`src/rtl/sseg_scan_decoder.sv`:
```
// sseg_scan_decoder: recovers hex digits and dps from a scanned 4-digit 7-seg bus.
// Optional GLITCH_COUNT_EN adds glitch_cnt_o (stable multi-anode pattern count).
module sseg_scan_decoder #(
  parameter int SETTLE_CYC  = 4,
  parameter int TIMEOUT_CYC = 65536,
  parameter bit ACT_LOW     = 1'b1
) (
  input  logic        clk_i,
  input  logic        rst_i,
  input  logic [3:0]  anodos_i,
  input  logic [7:0]  SSegm_i,
  output logic [15:0] digits_o,
  output logic [3:0]  dp_o,
  output logic [3:0]  digit_err_o,
  output logic        frame_stb_o,
  output logic        frame_valid_o,
`ifdef GLITCH_COUNT_EN
  output logic [7:0]  glitch_cnt_o,
`endif
  output logic        scan_idle_o
);

  localparam int CW = $clog2(SETTLE_CYC + 1);
  localparam int TW = $clog2(TIMEOUT_CYC + 1);
  localparam logic [CW-1:0] SET_M1  = CW'(SETTLE_CYC - 1);
  localparam logic [CW-1:0] SET_MAX = CW'(SETTLE_CYC);
  localparam logic [TW-1:0] T_MAX   = TW'(TIMEOUT_CYC - 1);
  localparam logic [11:0]   IDLE_PAT = ACT_LOW ? 12'hFFF : 12'h000;

  typedef enum logic [1:0] {
    S_WAIT = 2'd0,
    S_CAPT = 2'd1,
    S_HELD = 2'd2
  } state_t;

  state_t state_q;

  logic [11:0]   in_q, prev_q;
  logic [CW-1:0] cnt_q, cnt_d;
  logic [TW-1:0] tcnt_q, tcnt_d;
  logic [15:0]   dig_q, dig_d;
  logic [3:0]    dp_q, dp_d;
  logic [3:0]    err_q, err_d;
  logic [3:0]    mask_q, mask_d;
  logic          stb_q, stb_d;
  logic          valid_q, valid_d;
  logic          idle_q, idle_d;

  logic [11:0] norm;
  logic [3:0]  an;
  logic [7:0]  seg;
  logic        chg, onehot, stable_hit, cap;
  logic [3:0]  cap_bits;
  logic [4:0]  gl;

  // Returns {err, nibble}; anything that is not a hex glyph is an error.
  function automatic logic [4:0] glyph(input logic [6:0] s);
    logic [4:0] r;
    case (s)
      7'h3F:   r = 5'h00;
      7'h06:   r = 5'h01;
      7'h5B:   r = 5'h02;
      7'h4F:   r = 5'h03;
      7'h66:   r = 5'h04;
      7'h6D:   r = 5'h05;
      7'h7D:   r = 5'h06;
      7'h07:   r = 5'h07;
      7'h7F:   r = 5'h08;
      7'h6F:   r = 5'h09;
      7'h77:   r = 5'h0A;
      7'h7C:   r = 5'h0B;
      7'h39:   r = 5'h0C;
      7'h5E:   r = 5'h0D;
      7'h79:   r = 5'h0E;
      7'h71:   r = 5'h0F;
      default: r = 5'h10;
    endcase
    return r;
  endfunction

  assign norm = ACT_LOW ? ~in_q : in_q;
  assign an   = norm[11:8];
  assign seg  = norm[7:0];
  assign chg  = (in_q != prev_q);

  assign onehot = (an != 4'h0) &&
                  ((an & (an - 4'd1)) == 4'h0);

  assign stable_hit = !chg && (cnt_q == SET_M1);
  assign cap = (state_q == S_WAIT) && stable_hit && onehot;
  assign cap_bits = cap ? an : 4'h0;
  assign gl = glyph(seg[6:0]);

  always_comb begin
    cnt_d = cnt_q;
    if (chg)
      cnt_d = '0;
    else if (cnt_q != SET_MAX)
      cnt_d = cnt_q + 1'b1;
  end

  always_comb begin
    dig_d   = dig_q;
    dp_d    = dp_q;
    err_d   = err_q;
    mask_d  = mask_q;
    stb_d   = 1'b0;
    valid_d = valid_q;
    idle_d  = idle_q;
    tcnt_d  = tcnt_q;
    for (int n = 0; n < 4; n++) begin
      if (cap_bits[n]) begin
        dig_d[4*n +: 4] = gl[3:0];
        dp_d[n]         = seg[7];
        err_d[n]        = gl[4];
      end
    end
    // A digit captured while the full mask retires starts the next frame.
    if (mask_q == 4'hF) begin
      stb_d   = 1'b1;
      valid_d = 1'b1;
      mask_d  = cap_bits;
    end else begin
      mask_d  = mask_q | cap_bits;
    end
    if (cap) begin
      tcnt_d = '0;
      idle_d = 1'b0;
    end else if (tcnt_q == T_MAX) begin
      idle_d  = 1'b1;
      valid_d = 1'b0;
      mask_d  = 4'h0;
    end else begin
      tcnt_d = tcnt_q + 1'b1;
    end
  end

  always_ff @(posedge clk_i or negedge rst_i) begin
    if (!rst_i) begin
      state_q <= S_WAIT;
      in_q    <= IDLE_PAT;
      prev_q  <= IDLE_PAT;
      cnt_q   <= '0;
      tcnt_q  <= '0;
      dig_q   <= '0;
      dp_q    <= '0;
      err_q   <= '0;
      mask_q  <= '0;
      stb_q   <= 1'b0;
      valid_q <= 1'b0;
      idle_q  <= 1'b1;
    end else begin
      in_q    <= {anodos_i, SSegm_i};
      prev_q  <= in_q;
      cnt_q   <= cnt_d;
      tcnt_q  <= tcnt_d;
      dig_q   <= dig_d;
      dp_q    <= dp_d;
      err_q   <= err_d;
      mask_q  <= mask_d;
      stb_q   <= stb_d;
      valid_q <= valid_d;
      idle_q  <= idle_d;
      unique case (state_q)
        S_WAIT:  if (cap) state_q <= S_CAPT;
        S_CAPT:  state_q <= S_HELD;
        S_HELD:  if (chg || cnt_q == '0)
                   state_q <= S_WAIT;
        default: state_q <= S_WAIT;
      endcase
    end
  end

`ifdef GLITCH_COUNT_EN
  logic [7:0] glitch_q;

  always_ff @(posedge clk_i or negedge rst_i) begin
    if (!rst_i)
      glitch_q <= 8'h00;
    else if (stable_hit && !onehot &&
             an != 4'h0 && glitch_q != 8'hFF)
      glitch_q <= glitch_q + 8'd1;
  end

  assign glitch_cnt_o = glitch_q;
`endif

  assign digits_o      = dig_q;
  assign dp_o          = dp_q;
  assign digit_err_o   = err_q;
  assign frame_stb_o   = stb_q;
  assign frame_valid_o = valid_q;
  assign scan_idle_o   = idle_q;

endmodule
```
`config.mk`:
```
export PLATFORM = ihp-sg13g2
export DESIGN_NAME = sseg_scan_decoder
export DESIGN_NICKNAME = d
export VERILOG_FILES = /design/src/rtl/sseg_scan_decoder.sv
export SDC_FILE = /design/constraint.sdc
export NUM_CORES = 1
export LEC_CHECK = 0
export CAP_MARGIN = 20
export CORE_ASPECT_RATIO = 0.7
export CORE_UTILIZATION = 34
export DETAILED_ROUTE_END_ITERATION = 16
export DONT_BUFFER_PORTS = 1
export HOLD_SLACK_MARGIN = 0.1
export PLACE_DENSITY = 0.51
export SETUP_SLACK_MARGIN = 0.1
export SYNTH_ARGS = -nofsm -noshare
export SYNTH_HDL_FRONTEND = slang
export SYNTH_SLANG_ARGS = --single-unit
```
`constraint.sdc`:
```
create_clock -name clk_i -period 3.54 [get_ports clk_i]
set_input_delay 0.354 -clock clk_i [delete_from_list [all_inputs] [get_ports clk_i]]
set_output_delay 0.354 -clock clk_i [all_outputs]
set_load 0.1 [all_outputs]
```
Word-level counts from Yosys, hierarchy flattened
Cells that the tools add are included.

Bits in registers: 77. Input port bits: 14. Logic and storage cells: 84.

Equal/unequal tests: 26. $add $sub $neg: 3. Bitwise gates (word level): 3. Reductions and logical operators: 13. Mux-type cells: 18.

Operators with widths (count): $eq A7 B7 Y1 const B (12); $pmux W5 S16 (1); $mux W17 (2); $add A17 B1 Y17 const B (1); $eq A17 B16 Y1 const B (1); $mux W4 (4); $eq A7 B3 Y1 const B (2); $eq A7 B6 Y1 const B (2); $ne A12 B12 Y1 (1); $not A12 Y12 (1); $mux W1 (6); $mux W3 (2); $ne A2 B2 Y1 const B (3); $pmux W2 S3 (1); $and A4 B4 Y4 (1); $eq A4 B4 Y1 const B (1); $logic_and A1 B1 Y1 (4); $logic_not A4 Y1 (1); $mux W2 (2); $or A4 B4 Y4 (1); $reduce_bool A2 Y1 (2); $reduce_bool A4 Y1 (1); $sub A4 B1 Y4 const B (1); $add A3 B1 Y3 const B (1); other kinds (9) (9).

Longest topological paths before layout
Gate-level depths: netlist (run 1).

Depth after elaboration: 11. Mapped depth: 8. Depth with buffers taken out: 6.

Least setup slack after synthesis (run 1)
OpenSTA, ideal clock, no wires.

Path type: reg2reg. Start point: register in_q[2]. End point: register tcnt_q[10]. Clock period less this slack: 1383 ps. Arrival: 1258 ps. Setup slack: 2157 ps. Stages on the path, launching flop included: 9. Cells stage by stage: dfrbpq_1 -> buf_4 -> xor2_1 -> nor4_1 -> nand3_1 -> nor3_2 -> buf_2 -> buf_2 -> a21oi_1.

Longest elaborated chain between the ends: 6.

Ends and longest elaborated chain: start: declaration (RTL line 38) `logic [11:0] in_q, prev_q;`; start signal: assignment (RTL line 153) `in_q <= {anodos_i, SSegm_i};`; $ne A12 B12 Y1 (*) (RTL line 84) `assign chg = (in_q != prev_q);`; $logic_not A1 Y1 (*) (RTL line 89) `assign stable_hit = !chg && (cnt_q == SET_M1);`; $logic_and A1 B1 Y1 (*) (RTL line 89); $logic_and A1 B1 Y1 (*) (2 in a row) (RTL line 90) `assign cap = (state_q == S_WAIT) && stable_hit && onehot;`; $ne A2 B2 Y1 (no line) or $mux W17 (tied branches); end signal: assignment (RTL line 156) `tcnt_q <= tcnt_d;`; end: declaration (RTL line 40) `logic [TW-1:0] tcnt_q, tcnt_d;`.

Every way passes the cells marked *; elsewhere a longest branch is shown, timed or not. A chain may end at the register's enable or synchronous reset.

Worst setup path in the final report (run 1)
Start point: register tcnt_q[0]. End point: register tcnt_q[10].

Longest elaborated chain between the ends: 3.

Ends and longest elaborated chain: $add A17 B1 Y17 (RTL line 134) `tcnt_d = tcnt_q + 1'b1;`; $mux W17 (RTL line 129) `end else if (tcnt_q == T_MAX) begin`; $mux W17 (RTL line 126) `if (cap) begin`.

Several ways; a longest one is shown, not always the timed one. The select of a mux whose other input is x is not followed.

==> results.md, run 1 <==
- Outcome: finished with violations
- Failing checks: fanout limit
- Top Ports: 41
- Via/cell ratio: about 6.5
- Core Rows: 29
- RSZ-0062 raised after global routing: false
- Req. time, crit path: 3.70 ns
- Top delay family on crit path: simple AND/OR/NAND/NOR gates
- Yosys cell types: 29
- Netlist Area Pre-Place: about 6000 sq um
- Total power draw: about 2.2 mW
- Max-cap violations: 0
- Worst slew pin tran: 0.455 ns
- Post-synthesis xor/xnor area fraction: 0.0651
- CP Class: flop to flop
- I/O Buffers: 0
- Startpoint types: flop
- Core Area: 17400 sq um
- Pre-CTS setup slack: ~1.8 ns
- Setup_tns: 0 ns
- Final Worst Setup Slack: 1.78 ns
- Pins over their fanout limit: 1
- Post-Route WL: 9.66 mm
- Gr ovfl total: 0
- Peak VDD IR: 2710 uV
- Tcrit/Tclk final: 0.497
- Fin Clk Skew: a little over 0.006 ns
- Synth warn: 1
- Initial antenna violation count: 0
- Crit path depth: 8
- H-tree levels: 4
- Layout fillers: 1032
- Worst path max stage delay: 0.39 ns
- WL per Instance: 30.8 um
- Wl on Metal2: 4.75 mm
- Largest net degree at the start of global routing: between 70 and 80
- DR WL Metal4: 36 um
- Critical-path top delay cell: nor4_1
- Simple-gate share of the synthesized area: 0.136
- Clock Tree Buf Depth: 2
- Resized Gates After CTS: 0
- Synthesis-stage register bit count: 77
- Endpoint class of the critical path: flop
- Die H: around 150 um
- Avg Inst Size Synth: roughly 21 sq um
- Die X: 194 um
- Hold Path Stages: 1
- Post-synthesis mux area share: 0.0784
- Period minus WS final: 1.76 ns
- Clock-pin slew on the worst setup and hold paths: around 0.03 ns
- Crit-path cells: nand4_1 -> nor4_1 -> nand4_1 -> nor2_1 -> inv_2 -> buf_1 -> buf_1 -> a21oi_1
- # setup viols final: 0
- Hold Fails Final Rpt: 0
- Hold EP: in_q[9]
- Worst R2R End: tcnt_q[10]
- Metal3 Wirelength: 4.87 mm
- Post-synthesis compound-gate area fraction: 0.0579
- Vias in the first global route: 2264
- Postcts setup bufs: 0
- Syn Nets: 302
- HP Class: input port to flop
- Hold Worst Slack: 0.115 ns
- Post-DRT Antenna Nets: 0
- PwrDens: 317 nW/um^2
- Design Area, Final: 6850 sq um
- Area grow syn2layout: 13.8%
- Footprint of the multi-input gates: 2030 sq um
- CTS Sinks: 77
- Final net count: 327
- Share of post-route cells with drive strength above 1: 0.0732
- Detail Placement HPWL: 6.59 mm
- FF-to-FF Start: tcnt_q[0]
- Die area: 28400 sq um
- Initial Utilization: 0.347
- CTS Buf Count: 17
- Post-route DRC: 0
- Worst Path Max Fanout: 7
- Root Buffer: buf_8
- Static leakage: 704 nW
- Hold_sp: anodos_i[1]
- CTS tree: done
- Sequential share of the synthesized area: 0.627
- Rel. slew slack: 0.819
- Mapped Cells: 288
- Gpl congestion: 0.473
- DRT Pass-1 Iters: 4
- Via count: 2026
- First-pass GRT wire length: 15.3 mm
- Achievable frequency: 568 MHz
- Initial DRC count: 98
- CP Buf/Inv Count: 3
- Post-DP Area: roughly 6000 sq um
- FF+latch area: 3770 sq um
- Worst-skew pair later-pin latency: 0.29 ns
- FF-to-FF path depth: 8
- Largest family of logic cells by synthesized area: simple AND/OR/NAND/NOR gates
- GRT Overall Usage: 0.0489
- Tap cells: 0
- Fin. max-slew vios: 0
- Diode count: 0
- Reg2Reg Setup Slack: 1.78 ns
- Crit path DAT: 1.92 ns
[worst max-delay path by stage]
stage	from	endpoint	slack [ns]
floorplan	in_q[2]	tcnt_q[10]	2.16
global placement	in_q[9]	scan_idle_o	1.80
detailed placement	in_q[9]	tcnt_q[10]	1.78
CTS	in_q[5]	scan_idle_o	1.78
global route	tcnt_q[0]	tcnt_q[10]	1.56
finish	tcnt_q[0]	tcnt_q[10]	1.78
[layout by cell type (no fill, tap or decap), drive strengths merged, types with 3 or more instances in the layout]
master	n
a21o	3
a21oi	25
and2	3
buf	29
dfrbpq	77
dlygate4sd3	5
inv	24
mux2	26
nand2	22
nand2b	6
nand3	8
nand3b	3
nand4	6
nor2	11
nor2b	7
nor3	12
nor4	5
o21ai	8
xnor2	11
xor2	16
[report_power, final]
group,internal [mW],switching [mW],total [mW]
Combinational,0.0155,0.0156,0.0312
Clock,0.677,0.280,0.958
Sequential,1.18,0.00818,1.19
[Yosys cell counts, drive strengths merged]
| cell | n | area share |
|---|---|---|
| nand2b | 6 | 0.0090 |
| nand4 | 6 | 0.011 |
| nand3b | 3 | 0.0063 |
| a21oi | 25 | 0.038 |
| buf | 11 | 0.017 |
| mux2 | 26 | 0.078 |
| nor4 | 5 | 0.0090 |
| nor2b | 7 | 0.011 |
| nand3 | 8 | 0.012 |
| or3 | 2 | 0.0042 |
| nor2 | 11 | 0.013 |
| inv | 21 | 0.019 |
| xor2 | 16 | 0.039 |
| o21ai | 8 | 0.012 |
| and4 | 1 | 0.0024 |
| or2 | 2 | 0.0030 |
| and2 | 3 | 0.0045 |
| nand2 | 22 | 0.029 |
| xnor2 | 11 | 0.027 |
| a22oi | 1 | 0.0018 |
| and3 | 1 | 0.0021 |
| nor3 | 12 | 0.019 |
| dfrbpq | 77 | 0.63 |
| a21o | 3 | 0.0063 |
[cell type report]
cell class,instances,share of cell area
Clock buffer,17,0.109
Inverter,21,0.0169
Timing Repair Buffer,17,0.0246
Clock inverter,3,0.00238
Sequential cell,77,0.551
Multi-Input combinational cell,179,0.296
[routing by layer]
metal   GRT usage  part of all wire  up-vias
Metal1          -                 -     1081
Metal2      0.106              0.49      934
Metal3     0.0902              0.50       11
Metal4          0            0.0037        0
Metal5          0                 0        -
[stage by stage]
step,utilization,std cells
after floorplan,-,288
after global placement,0.346,289
after detailed placement,0.346,289
after CTS,0.392,311
after global routing,0.395,314
final,0.395,314
[cells by family (layout without fill, tap and decap cells)]
group                  Yosys count  in the layout
buffers and inverters           32             58
XOR/XNOR                        27             27
AND/OR/NAND/NOR                 89             89
flip-flops                      77             77
AO/OA/AOI/OAI                   37             37
multiplexers                    26             26
[state kept, by name, indices dropped and copies added, names as in the netlist, 3 cells and up]
signal / flops
cnt_q: 3
digit_err_o: 4
digits_o: 16
dp_o: 4
in_q: 12
mask_q: 4
prev_q: 12
tcnt_q: 17
[timing repair]
item / CTS / global route
hold endpoints to repair: 2 / 3
hold buffers: 2 / 3
endpoints found under the setup margin: 0 / 0
Power figures use the tool's default switching activity.
==> run 2: changes to the inputs <==
- clock period: 3.54 -> 1.7 ns (I/O delays scaled with it)
==> run 2 against run 1 <==
The flow still finishes with violations (fanout limit). Critical path depth fell by 1. Total power rose by 110%. Design area rose by 4.9%. Fmax rose by 20%. Utilization rose by 1.9 points. Clock power rose by 110%. Worst hold slack got worse by 0.0014 ns. Register-to-register slack got worse by 1.5 ns. Sequential share of layout area fell by 2.6 points. Largest cell class unchanged.
==> results.md, run 2 (same netlist as run 1, synthesis figures left out) <==
- Max FFs per register: 17 (unchanged)
- # setup viols final: 0 (unchanged)
- First-pass GRT wire length: 15.6 mm (+1.6%)
- Achievable frequency: 683 MHz (+20%)
- Hold Fails Final Rpt: 0 (unchanged)
- Largest Register: tcnt_q
- Gpl congestion: 0.473 (-0.13%)
- Vias in the first global route: 2314 (+2.2%)
- Final std cells w/o fill: 334 (+6.4%)
- Gr ovfl total: 0 (unchanged)
- Clock Tree Buf Depth: 2 (unchanged)
- Footprint of the multi-input gates: 2040 sq um (+0.54%)
- Pins over their fanout limit: 3 (+2)
- Share of post-route cells with drive strength above 1: 0.0988 (+0.0256)
- FF+latch area: 3770 sq um (about the same)
- Layout fillers: 1021 (-1.1%)
- WL per Instance: 29.2 um (-5.1%)
- Top Ports: 41 (unchanged)
- Initial DRC count: 102 (+4.1%)
- RSZ-0062 raised after global routing: false
- Startpoint types: flop
- Initial Utilization: 0.347 (unchanged)
- Detail Placement HPWL: 6.50 mm (-1.3%)
- Post-route DRC: 0 (unchanged)
- Largest net degree at the start of global routing: 78 (unchanged)
- Worst Path Max Fanout: 7 (unchanged)
- Via/cell ratio: 6.28 (-2.6%)
- Critical-path top delay cell: dfrbpq_1
- Reg2Reg Setup Slack: 0.24 ns (-1.54 ns)
- Via count: 2099 (+3.6%)
- Endpoint class of the critical path: flop
- Max-cap violations: 0 (unchanged)
- Commonest non-fill, non-tap cell in the layout: dfrbpq_1
- CTS Buf Count: 17 (unchanged)
- Die H: 146 um (unchanged)
- Outcome: finished with violations
- Fin. max-slew vios: 0 (unchanged)
- PwrDens: 637 nW/um^2 (+100%)
- Worst path max stage delay: 0.24 ns (-0.15 ns)
- Rel. slew slack: 0.814 (-0.00499)
- Total power draw: 4.58 mW (+110%)
- Crit path DAT: 1.63 ns (-0.29 ns)
- Req. time, crit path: 1.87 ns (-1.83 ns)
- Worst slew pin tran: 0.467 ns (+0.0125 ns)
- DRT Pass-1 Iters: 4 (unchanged)
- Peak VDD IR: 7620 uV (+180%)
- Area grow syn2layout: 19.4%
- Tap cells: 0 (unchanged)
- Post-Route WL: 9.75 mm (+0.95%)
- Period minus WS final: 1.46 ns (-0.297 ns)
- Crit-path cells: xor2_1 -> nor4_1 -> nand3_1 -> nor3_2 -> buf_8 -> nand2_2 -> mux2_1
- CTS tree: done
- Worst-skew pair later-pin latency: 0.30 ns (about the same)
- Top delay family on crit path: simple AND/OR/NAND/NOR gates
- Failing checks: fanout limit
- CP Buf/Inv Count: 1 (-2)
- Dpl cells: 296 (+2.4%)
- Post-DRT Antenna Nets: 0 (unchanged)
- Diode count: 0 (unchanged)
- Static leakage: 688 nW (-2.3%)
- GRT Overall Usage: 0.0493 (+0.000414)
- Core Rows: 29 (unchanged)
- Final net count: 347 (+6.1%)
- CP Class: flop to flop
- Setup_tns: 0 ns (unchanged)
- Clock-pin slew on the worst setup and hold paths: 0.03 ns (about the same)
- CTS Sinks: 77 (unchanged)
- Die X: 194 um (unchanged)
- Fin Clk Skew: 0.00754 ns (+0.00143 ns)
- Initial antenna violation count: 0 (unchanged)
- HP Class: input port to asynchronous set/reset pin
- Tcrit/Tclk final: 0.861 (+0.364)
- Core Area: 17400 sq um (unchanged)
- H-tree levels: 4 (unchanged)
- Die area: 28400 sq um (unchanged)
- I/O Buffers: 0 (unchanged)
- Root Buffer: buf_8
- Most frequent cells in the layout: 76 x dfrbpq_1, 26 x mux2_1, 25 x a21oi_1, 23 x inv_1
==> run 2: cell count changes in the layout (fill, tap and decap cells not counted), sizes merged <==
cell,change
buf,+13
dlygate4sd3,+7
==> run 2: worst paths after layout <==
| check | startpoint | endpoint | depth (start not counted) |
|---|---|---|---|
| min in group clk_i | in_q[1] | prev_q[1] | 0 |
| hold reg to reg | in_q[1] | prev_q[1] | 0 |
| hold / removal | rst_i | digits_o[11] | 1 |
| setup / recovery | in_q[9] | digits_o[3] | 7 |
| setup reg to reg | in_q[9] | digits_o[3] | 7 |
| max in group asynchronous | rst_i | in_q[9] | 2 |
==> run 2: final cells by class <==
cell class / count / area share
flip-flops and latches: 77 / 0.525
multi-input cells: 179 / 0.284
clock buffers: 17 / 0.104
repair buffers: 37 / 0.0687
inverters: 21 / 0.0162
clock inverters: 3 / 0.00227
==> run 2: through the flow <==
| stage | util | instance area, sq um | worst slack, ns | hold WS, ns |
|---|---|---|---|---|
| detailed placement | 0.349 | 6060 | 0.0966 | 0.222 |
| finish | 0.414 | 7190 | 0.236 | 0.114 |
| global placement | 0.349 | 6060 | 0.106 | 0.223 |
| global route | 0.414 | 7190 | 0.0985 | 0.125 |
| CTS | 0.406 | 7040 | 0.123 | -0.0129 |
| floorplan | - | 6020 | 0.317 | 0.192 |
==> run 2: power breakdown <==
| part | switching (mW) | internal, mW |
|---|---|---|
| clock network | 0.591 | 1.41 |
| registers | 0.0172 | 2.45 |
| logic | 0.0586 | 0.0520 |
| total | 0.667 | 3.92 |
==> run 2: timing repair <==
action                                  in CTS  in global routing
endpoints found under the setup margin      39                 45
hold buffers                                12                  2
setup buffers                                1                  3
pin swaps                                    1                  2
endpoints found under the hold margin       89                 34
resized for setup                            0                  4
==> run 2: per-layer routing <==
metal	track usage	routed length (um)	vias to the layer above
Metal5	0	0	-
Metal4	0	40	0
Metal3	0.0908	4960	13
Metal2	0.108	4750	963
Metal1	-	-	1123
==> run 3: changes to the inputs <==
- ABC_AREA: not set -> 1
==> run 3 against run 2 <==
The flow still finishes with violations (fanout limit). Routed wire length grew 3.5%. Sequential share of layout area shrank 2.7 points. Worst hold slack gained 0.11 ns. Setup slack lost 0.14 ns. Largest cell class unchanged.
==> results.md, run 3 <==
- Initial antenna violation count: 0 (unchanged)
- Largest Register: tcnt_q
- Switching Fraction: 0.143 (-0.00280)
- Reg power frac: 0.541 (+0.002)
- Worst path max stage delay: 0.19 ns (-0.05 ns)
- Startpoint types: flop
- Die H: 147 um (+0.68%)
- Share of post-route cells with drive strength above 1: 0.151 (+0.0517)
- Hold Fails Final Rpt: 0 (unchanged)
- Post-DRT Antenna Nets: 0 (unchanged)
- Final core utilization: 0.433 (+0.0185)
- Max-cap violations: 0 (unchanged)
- Detail Placement HPWL: 6.69 mm (+2.9%)
- Rel. slew slack: 0.742 (-0.0722)
- Synthesis-stage register bit count: 77 (unchanged)
- Synth area leaders: dfrbpq_1 62%, mux2_1 5.9%, inv_1 5.1%, nand2_1 3.6%, nand3_1 2.7%
- Clock-pin slew on the worst setup and hold paths: 0.03 ns (about the same)
- Commonest non-fill, non-tap cell in the layout: dfrbpq_1
- CTS tree: done
- CTS Buf Count: 17 (unchanged)
- Most frequent cells after synthesis: 77 x dfrbpq_1, 57 x inv_1, 30 x nand2_1, 20 x mux2_1, 19 x nor2_1
- HP Class: flop to flop
- Largest net degree at the start of global routing: 78 (unchanged)
- Initial Utilization: 0.350 (+0.00309)
- WL per Instance: 25.7 um (-12%)
- Tap cells: 0 (unchanged)
- Worst slew pin tran: 0.648 ns (+0.181 ns)
- Max FFs per register: 17 (unchanged)
- Via/cell ratio: 5.86 (-6.7%)
- Endpoint class of the critical path: flop
- Total power draw: 4.56 mW (-0.51%)
- Gate power share: 0.021 (-0.003)
- Clock Power Share: 0.437 (about the same)
- Core Rows: 29 (unchanged)
- Crit-path cells: buf_1 -> nand3_1 -> nor3_2 -> nand4_1 -> nor3_2 -> nand4_1 -> nor3_2 -> nand4_1 -> buf_4 -> buf_16 -> nand2_2
- Area grow syn2layout: 23.7%
- Die X: 195 um (+0.74%)
- Gr ovfl total: 0 (unchanged)
- Crit path DAT: 1.78 ns (+0.15 ns)
- Post-Route WL: 10.1 mm (+3.5%)
- Tcrit/Tclk final: 0.945 (+0.0839)
- Netlist Area Pre-Place: 6130 sq um (+1.8%)
- Pre-CTS setup slack: 0.122 ns (+0.0250 ns)
- Final net count: 405 (+17%)
- Sequential share of the synthesized area: 0.616 (-0.0111)
- Core Area: 17500 sq um (+0.91%)
- Final Worst Setup Slack: 0.0930 ns (-0.143 ns)
- CP Buf/Inv Count: 3 (+2)
- Most common cell in the synthesized netlist: dfrbpq_1
- # setup viols final: 0 (unchanged)
- Biggest area consumer among synthesized cells: dfrbpq_1
- Hold Worst Slack: 0.225 ns (+0.111 ns)
- Req. time, crit path: 1.87 ns (about the same)
- Peak VDD IR: 18300 uV (+140%)
- Critical-path top delay cell: dfrbpq_2
- First-pass GRT wire length: 15.5 mm (-0.60%)
- Outcome: finished with violations
- Worst Path Max Fanout: 8 (+1)
- Worst-skew pair later-pin latency: 0.30 ns (about the same)
- CTS Sinks: 77 (unchanged)
- DRT Pass-1 Iters: 4 (unchanged)
- Initial DRC count: 68 (-33%)
- Via count: 2299 (+9.5%)
- Post-synth top area share: 0.616 (-0.0111)
- Dpl cells: 344 (+16%)
- Diode count: 0 (unchanged)
- Mapped Cells: 325 (+13%)
- Failing checks: fanout limit
- Final std cells w/o fill: 392 (+17%)
- Clock Tree Buf Depth: 2 (unchanged)
- Static leakage: 681 nW (-1.1%)
- Most frequent cells in the layout: 74 x dfrbpq_1, 57 x inv_1, 25 x nand2_1, 25 x buf_1, 20 x mux2_1
- I/O Buffers: 0 (unchanged)
- Top delay family on crit path: simple AND/OR/NAND/NOR gates
- Yosys cell types: 26 (-10%)
- H-tree levels: 4 (unchanged)
- Achievable frequency: 622 MHz (-8.9%)
- GRT Overall Usage: 0.0476 (-0.00175)
- Syn Nets: 339 (+12%)
- Top Layer Used: Metal4
- Wl on Metal2: 4.47 mm (-5.9%)
- Vias in the first global route: 2497 (+7.9%)
- PwrDens: 602 nW/um^2 (-5.6%)
- Post-route DRC: 0 (unchanged)
- Top Ports: 41 (unchanged)
- Die area: 28800 sq um (+1.4%)
- Pins over their fanout limit: 5 (+2)
- Root Buffer: buf_8
- DR WL Metal4: 222 um (+460%)
- Net Switching: 0.650 mW (-2.4%)
- Fin. max-slew vios: 0 (unchanged)
- RSZ-0062 raised after global routing: true
- Most used DFF post-synth: dfrbpq_1
- Gpl congestion: 0.487 (+3.0%)
- CP Class: flop to flop
- Layout fillers: 1011 (-0.98%)
- Metal3 Wirelength: 5.40 mm (+8.8%)
- Fin Clk Skew: 0.0164 ns (+0.00889 ns)
- Avg Inst Size Synth: 18.9 sq um (-9.8%)
- Period minus WS final: 1.61 ns (+0.143 ns)
- P_int: 3.91 mW (-0.19%)
- Synth warn: 1 (unchanged)
## run 3: cell types whose count changed after synthesis, moves of 6 or more
cell,delta
a21oi_1,-15
nand3_1,+10
nand2_2,+6
mux2_1,-6
inv_1,+37
nor2_1,+8
nand2_1,+12
xor2_1,-9
nand4_1,+7
## run 3: through the flow
stage               TNS (ns)  area, sq um
global route         -0.0524         7580
global placement           0         6320
finish                     0         7580
CTS                        0         7290
detailed placement         0         6320
floorplan                  0         6130
## run 3: worst reg2reg max path: stages, from the launching register on
cell and delay [ns]:
dfrbpq_2 0.19, buf_1 0.07, nand3_1 0.13, nor3_2 0.13, nand4_1 0.15, nor3_2 0.13, nand4_1 0.18, nor3_2 0.13
nand4_1 0.12, buf_4 0.13, buf_16 0.09, nand2_2 0.03
## run 3: power by group through the flow
stage / clock (mW) / combinational, mW / sequential [mW]
final: 1.99 / 0.0974 / 2.47
after global routing: 2.10 / 0.109 / 2.47
after CTS: 2.03 / 0.0640 / 2.47
after detailed placement: 0 / 0.0466 / 2.49
after global placement: 0 / 0.0468 / 2.49
after floorplan: 0 / 0.0343 / 2.48
## run 3: cell families (layout without fill, tap and decap cells)
kind of cell,after synthesis,after routing,share of synthesized area
AO/OA/AOI/OAI,17,17,0.0264
XOR/XNOR,13,13,0.0308
buffers and inverters,61,128,0.0628
flip-flops,77,77,0.616
multiplexers,20,20,0.0592
AND/OR/NAND/NOR,137,137,0.205
## run 3: layer usage
metal | up-vias | GRT usage
Metal4 | 0 | 0
Metal1 | 1250 | -
Metal5 | - | 0
Metal2 | 1023 | 0.0996
Metal3 | 26 | 0.0910
## run 3: path summary, 6_finish.rpt
kind	slack (ns)	cells past startpoint	end	start
max	0.09	11	tcnt_q[2]	tcnt_q[1]
min	0.23	0	prev_q[7]	in_q[7]
max reg2reg	0.09	11	tcnt_q[2]	tcnt_q[1]
min reg2reg	0.23	0	prev_q[7]	in_q[7]
max in group asynchronous	0.69	2	tcnt_q[16]	rst_i
min in group asynchronous	0.76	2	mask_q[0]	rst_i
## run 3: cell type report
cell class,count,area (sq um),share of cell area
Timing Repair Buffer,51,706,0.0931
Inverter,57,316,0.0417
Sequential cell,77,3780,0.498
Clock inverter,3,16.3,0.00215
Clock buffer,17,749,0.0989
Multi-Input combinational cell,187,2010,0.266
## run 3: timing repair
| action | CTS | global route |
|---|---|---|
| endpoints found under the hold margin | 64 | 37 |
| pin swaps | 1 | 14 |
| gates cloned | 0 | 0 |
| resized for setup | 2 | 15 |
| endpoints found under the setup margin | 5 | 24 |
| hold buffers | 12 | 5 |
| setup buffers | 0 | 11 |
